### config.mk
export PLATFORM = asap7
export DESIGN_NAME = led_event_status
export DESIGN_NICKNAME = d
export VERILOG_FILES = /design/src/rtl/led_event_status.sv
export SDC_FILE = /design/constraint.sdc
export NUM_CORES = 1
export LEC_CHECK = 0
export BUFFER_PORTS_ARGS = -buffer_cell BUFx2_ASAP7_75t_R
export CAP_MARGIN = 0
export CORE_ASPECT_RATIO = 1.2
export CORE_MARGIN = 1
export CORE_UTILIZATION = 35
export CORNER = TC
export CTS_CLUSTER_SIZE = 40
export DETAILED_ROUTE_END_ITERATION = 12
export SLEW_MARGIN = 20
export SYNTH_ARGS = -nofsm -noshare
export SYNTH_HDL_FRONTEND = slang
export SYNTH_SLANG_ARGS = --single-unit
### constraint.sdc
# times in ps, capacitances in fF
create_clock -name clk_100m -period 490 [get_ports clk_100m]
set_input_delay 24.5 -clock clk_100m [delete_from_list [all_inputs] [get_ports clk_100m]]
set_output_delay 24.5 -clock clk_100m [all_outputs]
set_load 2 [all_outputs]
### src/rtl/led_event_status.sv
// Board status LED event indicator.
// Each channel edge-detects its event input and shows it as sticky, stretched,
// blinking-sticky or disabled. It also keeps a saturating 8-bit event count.
// LED bits above the channels show a free-running heartbeat counter.
module led_event_status #(
   parameter int NUM_CH      = 4,
   parameter int LED_W       = 8,
   parameter int HB_W        = 30,
   parameter int HB_MSB      = 25,
   parameter int BLINK_BIT   = 22,
   parameter int STRETCH_CYC = 1000000
) (
   input  logic                  clk_100m,
   input  logic                  reset,
   input  logic [NUM_CH-1:0]     ev_in,
   input  logic [NUM_CH-1:0]     ev_clr,
   input  logic [2*NUM_CH-1:0]   ev_mode,
   output logic [NUM_CH-1:0]     ev_held,
   output logic [8*NUM_CH-1:0]   ev_cnt,
   output logic [LED_W-1:0]      led
);

   localparam int SCNT_W = $clog2(STRETCH_CYC + 1);
   localparam logic [SCNT_W-1:0] SCNT_LOAD = SCNT_W'(STRETCH_CYC - 1);

   typedef enum logic {IDLE, HELD} ch_state_t;

   logic [NUM_CH-1:0] ev_d;
   logic [NUM_CH-1:0] rise;
   logic [HB_W-1:0]   hb_cnt;
   logic [NUM_CH-1:0] led_ch;

   ch_state_t         state     [NUM_CH];
   logic [SCNT_W-1:0] scnt      [NUM_CH];
   ch_state_t         state_nxt [NUM_CH];
   logic [SCNT_W-1:0] scnt_nxt  [NUM_CH];
   logic [7:0]        cnt_nxt   [NUM_CH];
   logic [NUM_CH-1:0] led_nxt;

   // Per-channel next state, stretch counter, event count and LED bit
   always_comb begin
      rise = ev_in & ~ev_d;
      for (int c = 0; c < NUM_CH; c++) begin
         state_nxt[c] = state[c];
         scnt_nxt[c]  = scnt[c];
         cnt_nxt[c]   = ev_cnt[8*c +: 8];
         led_nxt[c]   = 1'b0;

         case (ev_mode[2*c +: 2])
            2'd3: begin
               // Disabled: drop any indication and ignore edges
               state_nxt[c] = IDLE;
               scnt_nxt[c]  = '0;
            end
            2'd1: begin
               // Stretch: a new edge always reloads, even over a clear
               if (rise[c]) begin
                  state_nxt[c] = HELD;
                  scnt_nxt[c]  = SCNT_LOAD;
               end else if (ev_clr[c]) begin
                  state_nxt[c] = IDLE;
                  scnt_nxt[c]  = '0;
               end else if (state[c] == HELD) begin
                  if (scnt[c] == '0) state_nxt[c] = IDLE;
                  else               scnt_nxt[c] = scnt[c] - SCNT_W'(1);
               end
            end
            default: begin
               // Sticky and blink-sticky: set wins over clear; counter parked at 0
               if (rise[c])        state_nxt[c] = HELD;
               else if (ev_clr[c]) state_nxt[c] = IDLE;
               scnt_nxt[c] = '0;
            end
         endcase

         if (ev_clr[c]) begin
            cnt_nxt[c] = (rise[c] && ev_mode[2*c +: 2] != 2'd3) ? 8'd1 : 8'd0;
         end else if (rise[c] && ev_mode[2*c +: 2] != 2'd3 && cnt_nxt[c] != 8'hFF) begin
            cnt_nxt[c] = cnt_nxt[c] + 8'd1;
         end

         case (ev_mode[2*c +: 2])
            2'd0, 2'd1: led_nxt[c] = (state_nxt[c] == HELD);
            2'd2:       led_nxt[c] = (state_nxt[c] == HELD) & hb_cnt[BLINK_BIT];
            default:    led_nxt[c] = 1'b0;
         endcase
      end
   end

   // Channel FSMs, edge-detect history, counts, heartbeat and channel LED register
   always_ff @(posedge clk_100m) begin
      if (reset) begin
         ev_d    <= '0;
         hb_cnt  <= '0;
         ev_held <= '0;
         ev_cnt  <= '0;
         led_ch  <= '0;
         for (int c = 0; c < NUM_CH; c++) begin
            state[c] <= IDLE;
            scnt[c]  <= '0;
         end
      end else begin
         ev_d   <= ev_in;
         hb_cnt <= hb_cnt + HB_W'(1);
         led_ch <= led_nxt;
         for (int c = 0; c < NUM_CH; c++) begin
            state[c]         <= state_nxt[c];
            scnt[c]          <= scnt_nxt[c];
            ev_held[c]       <= (state_nxt[c] == HELD);
            ev_cnt[8*c +: 8] <= cnt_nxt[c];
         end
      end
   end

   generate
      if (LED_W > NUM_CH) begin : g_hb
         logic [LED_W-NUM_CH-1:0] led_hb;

         // Heartbeat LEDs trail the heartbeat counter by one cycle
         always_ff @(posedge clk_100m) begin
            if (reset) led_hb <= '0;
            else       led_hb <= hb_cnt[HB_MSB -: (LED_W - NUM_CH)];
         end

         assign led = {led_hb, led_ch};
      end else begin : g_no_hb
         assign led = led_ch;
      end
   endgenerate

endmodule

==> results of run 1 <==
[kinds of logic (layout without fill, tap and decap cells)]
family          after synthesis  count (layout)  synth area share, %
compound gates              263             263                24.05
xor+xnor                     23              23                2.936
flops                       154             154                35.74
simple gates                404             404                30.68
buf+inv                     149             243                6.592
[power groups by stage]
stage | sequential, µW | combinational [µW] | clock (µW)
final | 392 | 141 | 386
after global routing | 392 | 147 | 403
after CTS | 392 | 141 | 391
after detailed placement | 405 | 134 | 0
after global placement | 405 | 134 | 0
after floorplan | 402 | 124 | 0
[layer usage]
layer,wire [µm],track usage [%],up-vias
M4,124,1.561,68
M1,-,-,3737
M3,1255,14.45,320
M7,0,0,-
M2,1039,15.71,5094
M5,74,2.203,0
M6,0,0,0
[state kept, by name, summed over array words and instances (netlist names)]
| register | cells |
|---|---|
| ev_cnt | 32 |
| led_ch | 4 |
| scnt | 80 |
| g_hb.led_hb | 4 |
| ev_d | 4 |
| state | 1 |
| ev_held | 3 |
| hb_cnt | 26 |
[cells in the final DEF (no fill, tap or decap), types with 11 or more instances in the layout]
cell,n
BUFx2,107
XNOR2x2,16
DFFHQNx1,154
OA211x2,17
NAND2x1,53
AND2x2,66
NOR2x1,40
AO21x1,73
AND4x1,40
INVx1,103
AND5x1,15
AOI211x1,11
AO32x1,19
OAI21x1,33
OR2x2,15
AND3x1,83
OA21x2,43
AOI21x1,34
OR3x1,34
OR4x1,32
BUFx10,16
[layout make-up]
cell class              count  area, µm²
clock buffers              23      5.030
clock inverters             8      1.210
repair buffers            109      7.975
flip-flops and latches    154      44.91
fillers                  1748      213.0
well taps                 152      4.432
inverters                 103      4.505
multi-input cells         690      72.45
[repair_timing]
item / CTS / global route
endpoints found under the hold margin: 58 / 1
setup endpoints to repair: 0 / 0
setup buffers: 0 / 0
resized for setup: 0 / 0
hold buffers: 45 / 1
[cells in the mapped netlist, drive strengths merged, types with 15 or more instances]
master,number
AND5,17
OAI21,33
DFFHQN,154
OA21,43
OR2,15
AO21,73
AOI21,34
NOR2,40
OR3,34
INV,103
NAND2,53
XNOR2,16
AO32,19
OR4,32
OA211,17
AND2,66
AND3,85
AND4,42
BUF,46
[worst max-delay path: cells and delay by family, from the launching register on]
family | cells | cell delay [ps]
flops | 1 | 75
simple gates | 2 | 136
buf+inv | 1 | 23
compound gates | 3 | 110
[worst paths after layout]
kind | startpoint | endpoint | slack (ps) | depth (start not counted)
max | scnt[0][0] | led_ch[0] | 137 | 6
min | ev_in[2] | scnt[2][1] | 7 | 4
max reg2reg | scnt[0][0] | led_ch[0] | 137 | 6
min reg2reg | hb_cnt[25] | g_hb.led_hb[3] | 56 | 1
[stage by stage]
stage          setup WS, ps  hold slack, ps  cells  utilization, %  total power (µW)
3_3_place_gp          160.3           44.85   1162           37.04             539.2
5_1_grt               127.6           1.769   1239           39.75             942.8
4_1_cts               139.8           1.551   1238           39.73             924.1
2_1_floorplan         195.2           20.19    993               -             525.8
6_report              136.8           7.489   1239           39.75             918.8
3_5_place_dp          160.9           45.82   1162           37.04             539.1
==> flow_summary_export.csv, run 1 <==
group,metric,value,unit
sta,tns,0,ps
detailed_routing,dr.pass1.iters,3,
detailed_routing,vias,9219,
cells_and_area,drive_gt1_share,29.16,%
sta,hold_viol,0,
synthesis,ys_top_cells_by_area,"DFFHQNx1 36%, AND3x1 5.8%, AO21x1 5.1%, AND2x2 4.6%, NAND2x1 3.7%",
detailed_routing,avgViaCountPerCell,7.441,
critical_path,path_class,"reg -> reg",
cts,htree_levels,4,
synthesis,yosysWarnings,1,
detailed_routing,antenna_left,0,
cells_and_area,nets,1093,
synthesis,synth_area,125.6,µm²
placed_design,io_buffer_count,61,
sta,finalSetupViolCount,0,
die,ios,62,
sta,fin_crit,353.2,ps
synthesis,async_flop_share,0,%
critical_path,crit_path_start_kind,"flop",
synthesis,yosysSeqAreaShare,35.74,%
synthesis,yosysTopAreaCellShare,35.74,%
run_status,status,"completed",
cts,numCtsBuffers,17,
pwr,p_sw,249.9,µW
pwr,combPwrFrac,15.3,%
die,die_area,439.0,µm²
cts,clock_latency,88,ps
synthesis,synth_fp_nets,1011,
sta,worst_pin_slew,148.6,ps
placed_design,hpwlAfterDp,1.740,mm
global_routing,gr-total-overflow,0,
placed_design,gp_congestion,0.5731,
die,die_y,22.75,µm
critical_path,endpoint_kind,"flop",
sta,max_slew_margin,53.58,%
sta,period_share,72.09,%
cells_and_area,diodes,0,
pwr,leakage,0.1270,µW
pwr,swShare,27.19,%
cells_and_area,syn_to_final_growth,11.84,%
synthesis,synthFlopType,"DFFHQNx1",
detailed_routing,drtIter0Drc,207,
synthesis,syn_inst,993,
cts,cts-root-buf,"BUFx4",
cts,path_clk_slew,18,ps
critical_path,worstPathMaxFanout,15,
synthesis,synth.distinct_cells,37,
detailed_routing,wirelength,2.494,mm
placed_design,dpl_cell_area,130.9,µm²
cts,clk_path_buf_depth,2,
critical_path,cpMaxStageDelayCell,"AND4x2",
synthesis,avgSynthCellArea,0.1265,µm²
pwr,power_frac_seq,42.7,%
die,core,353.5,µm²
die,die_w,19.30,µm
detailed_routing,wl_per_cell,2.013,µm
sta,clock_skew,7.350,ps
global_routing,grt_max_degree,21,
global_routing,grt.total_usage,6.978,%
cells_and_area,fin_area,140.5,µm²
pwr,clock_power_share,42.0,%
pwr,power.density,6539,mW/mm²
pwr,p_int,668.8,µW
cts,cts_tree,"done",
synthesis,synth_seq_cells,154,
synthesis,yosys.area.top_type,"DFFHQNx1",
flow_run,maxCapViolations,0,
min_path,hp-class,"in -> reg",
sta,drv_slew,0,
die,initial_core_util,35.54,%
critical_path,crit_path_max_incr_delay,77,ps
cts,cts_sinks,154,
sta,fmax,2831,MHz
pwr,ir_drop,2536,µV
critical_path,worstPathRequired,572,ps
critical_path,arrival,436,ps
global_routing,grt_pass1_vias,8592,
global_routing,grt_first_pass_wirelength,4.024,mm
sta,rsz0062_at_grt,"false",
critical_path,crit_path_cell_trace,"AND3x1 > AND4x2 > AO21x1 > AO221x1 > AOI21x1 > BUFx2",
die,rows,76,
detailed_routing,drc,0,
(Power assumes the default switching activity.)
==> inputs of run 2 (changes only) <==
Clock period 490 ps to 341 ps, I/O delays scaled along.
==> flow_summary_export.csv, run 2 (synthesis gave the netlist of run 1 again) <==
group,metric,value,unit
critical_path,worstPathRequired,423,ps
min_path,hp-start,"reset",
die,ios,62,
detailed_routing,wirelength,2.566,mm
global_routing,grt_first_pass_wirelength,4.127,mm
detailed_routing,drc,0,
cts,htree_levels,4,
cells_and_area,nets,1131,
die,die_y,22.75,µm
sta,clock_skew,6.365,ps
critical_path,crit_path_start_kind,"flop",
cts,numCtsBuffers,17,
detailed_routing,antenna_left,0,
sta,max_slew_margin,58.27,%
detailed_routing,wl_per_cell,2.008,µm
sta,hold_viol,0,
pwr,leakage,0.1325,µW
cts,path_clk_slew,18,ps
cells_and_area,fin_cells,1278,
cells_and_area,fin_area,144.8,µm²
cells_and_area,layout_commonest_cell,"DFFHQNx1",
critical_path,worstPathMaxFanout,15,
sta,rsz0062_at_grt,"false",
sta,fmax,3052,MHz
pwr,ir_drop,3293,µV
die,initial_core_util,35.54,%
sta,period_share,96.10,%
detailed_routing,wl_m2,1.051,mm
placed_design,gp_congestion,0.5703,
sta,finalSetupViolCount,0,
global_routing,gr-total-overflow,0,
cts,cts-root-buf,"BUFx4",
cells_and_area,largest_reg_flops,80,
cells_and_area,regMostFlops,"scnt",
run_status,status,"completed",
cells_and_area,fillers,1743,
detailed_routing,dr.pass1.iters,4,
cells_and_area,final_cell_mix,"154 x DFFHQNx1, 114 x BUFx2, 103 x INVx1, 83 x AND3x1, 73 x AO21x1",
sta,drv_slew,0,
cells_and_area,drive_gt1_share,31.62,%
min_path,holdPathEnd,"g_hb.led_hb[0]",
placed_design,dpl_cell_area,133.7,µm²
min_path,holdPathStages,4,
cts,cts-resized-gates,0,
cts,clk_path_buf_depth,2,
cells_and_area,multiInputGateArea,72.45,µm²
critical_path,crit_path_cell_trace,"AND5x2 > AND4x2 > AO21x1 > AO221x1 > AOI21x1 > BUFx2",
cts,cts_tree,"done",
critical_path,path_class,"reg -> reg",
die,die_w,19.30,µm
die,die_area,439.0,µm²
sta,worst_pin_slew,133.5,ps
critical_path,cpMaxStageDelayCell,"DFFHQNx1",
critical_path,r2r_cells,6,
detailed_routing,vias,9451,
detailed_routing,avgViaCountPerCell,7.395,
cells_and_area,regArea,44.91,µm²
sta,fin_crit,327.7,ps
cells_and_area,syn_to_final_growth,15.21,%
global_routing,grt.total_usage,7.193,%
min_path,hp-class,"in -> reg",
sta,tns,0,ps
placed_design,dp_cells,1193,
critical_path,reg2reg_to,"led_ch[0]",
die,rows,76,
cts,clock_latency,89,ps
flow_run,maxCapViolations,0,
critical_path,arrival,410,ps
critical_path,crit_path_max_incr_delay,69,ps
cells_and_area,final_core_utilization,40.95,%
cts,cts_sinks,154,
placed_design,hpwlAfterDp,1.826,mm
global_routing,grt_max_degree,20,
cells_and_area,top_regs,"scnt (80), ev_cnt (32), hb_cnt (26)",
die,core,353.5,µm²
detailed_routing,wl_m4,141,µm
placed_design,io_buffer_count,61,
critical_path,r2r_slack,13,ps
critical_path,r2r-start,"scnt[0][3]",
global_routing,grt_pass1_vias,8702,
detailed_routing,wl_m3,1.302,mm
cells_and_area,diodes,0,
pwr,power.density,9041,mW/mm²
detailed_routing,drtIter0Drc,209,
critical_path,endpoint_kind,"flop",
[run 2: power by group]
group          switching, µW  leakage [µW]  internal, µW
logic                    117        0.0905          98.1
registers               12.2        0.0339           546
clock network            264       0.00809           271
[run 2: per-layer routing]
layer	global-route usage [%]	vias up	part of all wire [%]
M1	-	3814	-
M2	16.15	5178	41
M3	14.99	383	51
M4	1.795	76	5.5
M5	1.978	0	2.8
M6	0	0	0
M7	0	-	0
[run 2: per-stage QoR]
| stage | worst slack, ps | hold slack [ps] | power (µW) |
|---|---|---|---|
| final | 13.31 | 1.274 | 1309 |
| after global routing | 4.905 | 0.8384 | 1343 |
| after CTS | 15.65 | 0.7465 | 1317 |
| after detailed placement | 34.70 | 37.84 | 782.3 |
| after global placement | 39.95 | 37.86 | 782.6 |
| after floorplan | 46.22 | 12.74 | 755.5 |
[run 2: worst max-delay path by stage]
stage                       endpoint  slack, ps       start  depth (start not counted)
after floorplan           hb_cnt[19]         46   hb_cnt[0]                          5
after global placement    hb_cnt[19]         40   hb_cnt[1]                          5
after detailed placement  hb_cnt[19]         35   hb_cnt[1]                          5
after CTS                  led_ch[0]         16  scnt[0][3]                          6
after global routing       led_ch[0]          5  scnt[0][3]                          6
final                      led_ch[0]         13  scnt[0][3]                          6
[run 2: what timing repair did]
action / CTS / global route
endpoints found under the hold margin: 96 / 0
hold buffers: 53 / 0
setup buffers: 0 / 0
[run 2: cell type report]
type                       instances  share of cell area (%)
multi-input combinational        690                   50.05
timing repair buffer             147                   7.776
clock inverter                    13                   2.266
sequential                       154                   31.02
tap                              152                   3.062
clock buffer                      19                   2.710
inverter                         103                   3.112
[run 2: critical path, delay by kind of cell, from the launching register on]
kind | cells | cell delay, ps
and+or+nand+nor | 2 | 117
buffers and inverters | 1 | 20
DFF | 1 | 69
AOI/OAI and AO/OA | 3 | 112
==> inputs of run 3 (changes only) <==
Settings changed: SLEW_MARGIN 20 to 15.
Clock period 341 ps to 365 ps, I/O delays scaled along.
==> flow_summary_export.csv, run 3 (synthesis gave the netlist of run 1 again) <==
group,metric,value,unit
sta,tns,0,ps
cts,path_clk_slew,18,ps
critical_path,path_class,"reg -> reg",
sta,period_share,91.73,%
cts,clock_latency,88,ps
pwr,power.density,8681,mW/mm²
cts,cts_sinks,154,
die,die_y,22.75,µm
cells_and_area,diodes,0,
cells_and_area,layout_commonest_cell,"DFFHQNx1",
critical_path,worstPathMaxFanout,15,
die,ios,62,
die,initial_core_util,35.54,%
placed_design,hpwlAfterDp,1.780,mm
cts,htree_levels,4,
sta,hold_viol,0,
sta,worst_slack,30.18,ps
detailed_routing,vias,9393,
cells_and_area,regMostFlops,"scnt",
cts,clk_path_buf_depth,2,
sta,max_slew_margin,56.41,%
die,core,353.5,µm²
cells_and_area,final_cell_mix,"154 x DFFHQNx1, 111 x BUFx2, 103 x INVx1, 83 x AND3x1, 73 x AO21x1",
critical_path,worstPathRequired,432,ps
cells_and_area,fin_area,142.2,µm²
placed_design,io_buffer_count,61,
placed_design,place_ws,45.58,ps
pwr,ir_drop,2747,µV
cells_and_area,top_regs,"scnt (80), ev_cnt (32), hb_cnt (26)",
die,die_area,439.0,µm²
flow_run,maxCapViolations,0,
placed_design,dpl_cell_area,132.1,µm²
detailed_routing,avgViaCountPerCell,7.473,
cells_and_area,drive_gt1_share,30.32,%
pwr,leakage,0.1295,µW
detailed_routing,drtIter0Drc,218,
detailed_routing,dr.pass1.iters,4,
cells_and_area,nets,1111,
critical_path,crit_path_start_kind,"flop",
critical_path,cpMaxStageDelayCell,"DFFHQNx1",
sta,finalSetupViolCount,0,
global_routing,grt_max_degree,20,
global_routing,grt_first_pass_wirelength,4.035,mm
pwr,power,1234,µW
sta,fin_crit,334.8,ps
die,die_w,19.30,µm
cts,cts-root-buf,"BUFx4",
placed_design,gp_congestion,0.5689,
critical_path,crit_path_max_incr_delay,68,ps
sta,fmax,2987,MHz
cells_and_area,syn_to_final_growth,13.18,%
cells_and_area,largest_reg_flops,80,
sta,rsz0062_at_grt,"false",
min_path,hp-class,"in -> reg",
detailed_routing,wirelength,2.514,mm
global_routing,grt.total_usage,7.027,%
run_status,status,"completed",
pwr,clock_power_share,41.7,%
sta,clock_skew,5.873,ps
cts,numCtsBuffers,17,
global_routing,grt_pass1_vias,8677,
die,rows,76,
critical_path,arrival,402,ps
detailed_routing,wl_per_cell,2.000,µm
pwr,p_sw,346.6,µW
pwr,power_frac_seq,42.5,%
detailed_routing,antenna_left,0,
pwr,swShare,28.08,%
cts,cts_tree,"done",
global_routing,gr-total-overflow,0,
critical_path,crit_path_cell_trace,"AND4x1 > AND3x1 > AOI21x1 > OA21x2 > AOI221x1",
sta,worst_pin_slew,139.5,ps
pwr,p_int,887.7,µW
pwr,combPwrFrac,15.8,%
sta,drv_slew,0,
sta,fin_worst_hold_slack,4.831,ps
detailed_routing,drc,0,
critical_path,endpoint_kind,"flop",
-- run 3: changes by cell type in the layout (fill, tap and decap cells not counted), sizes merged --
cell	delta
BUF	-18
CKINVDC	-5
INV	+2
-- run 3: stage by stage --
stage,instances,util [%]
after detailed placement,1176,37.38
final,1257,40.23
after floorplan,993,-
after CTS,1256,40.21
after global placement,1176,37.38
after global routing,1257,40.23
-- run 3: final timing paths --
| path | start | cells past startpoint | slack, ps | endpoint |
|---|---|---|---|---|
| max | scnt[2][15] | 5 | 30 | scnt[2][19] |
| min | reset | 4 | 5 | g_hb.led_hb[0] |
| max reg2reg | scnt[2][15] | 5 | 30 | scnt[2][19] |
| min reg2reg | hb_cnt[24] | 1 | 52 | g_hb.led_hb[2] |
-- run 3: layout make-up --
cell class	instances	area [µm²]
clock inverter	10	1.764
inverter	103	4.505
fill	1715	211.3
tap	152	4.432
multi-input combinational	690	72.45
sequential	154	44.91
clock buffer	21	4.651
timing repair buffer	127	9.492
-- run 3: metal layers --
metal / GRT usage [%] / up-vias / wire length, µm
M1: - / 3773 / -
M2: 15.70 / 5123 / 1009
M3: 14.64 / 415 / 1280
M4: 1.561 / 82 / 150
M5: 2.231 / 0 / 74
M6: 0 / 0 / 0
M7: 0 / - / 0
-- run 3: power by group through the flow --
| stage | Sequential, µW | Combinational [µW] | Clock (µW) |
|---|---|---|---|
| global route | 525 | 204 | 538 |
| global placement | 543 | 185 | 0 |
| detailed placement | 542 | 185 | 0 |
| floorplan | 539 | 167 | 0 |
| finish | 525 | 195 | 515 |
| CTS | 525 | 194 | 522 |
-- run 3: repair_timing --
action                                  4_1_cts  5_1_grt
endpoints found under the hold margin        85        1
hold buffers                                 49        1
setup buffers                                 0        0
endpoints found under the setup margin        0        0
resized for setup                             0        0
-- run 3: critical path, delay by kind of cell, from the launching register on --
family	cells	cell delay [ps]
DFF	1	68
AOI/OAI and AO/OA	3	135
and+or+nand+nor	2	105
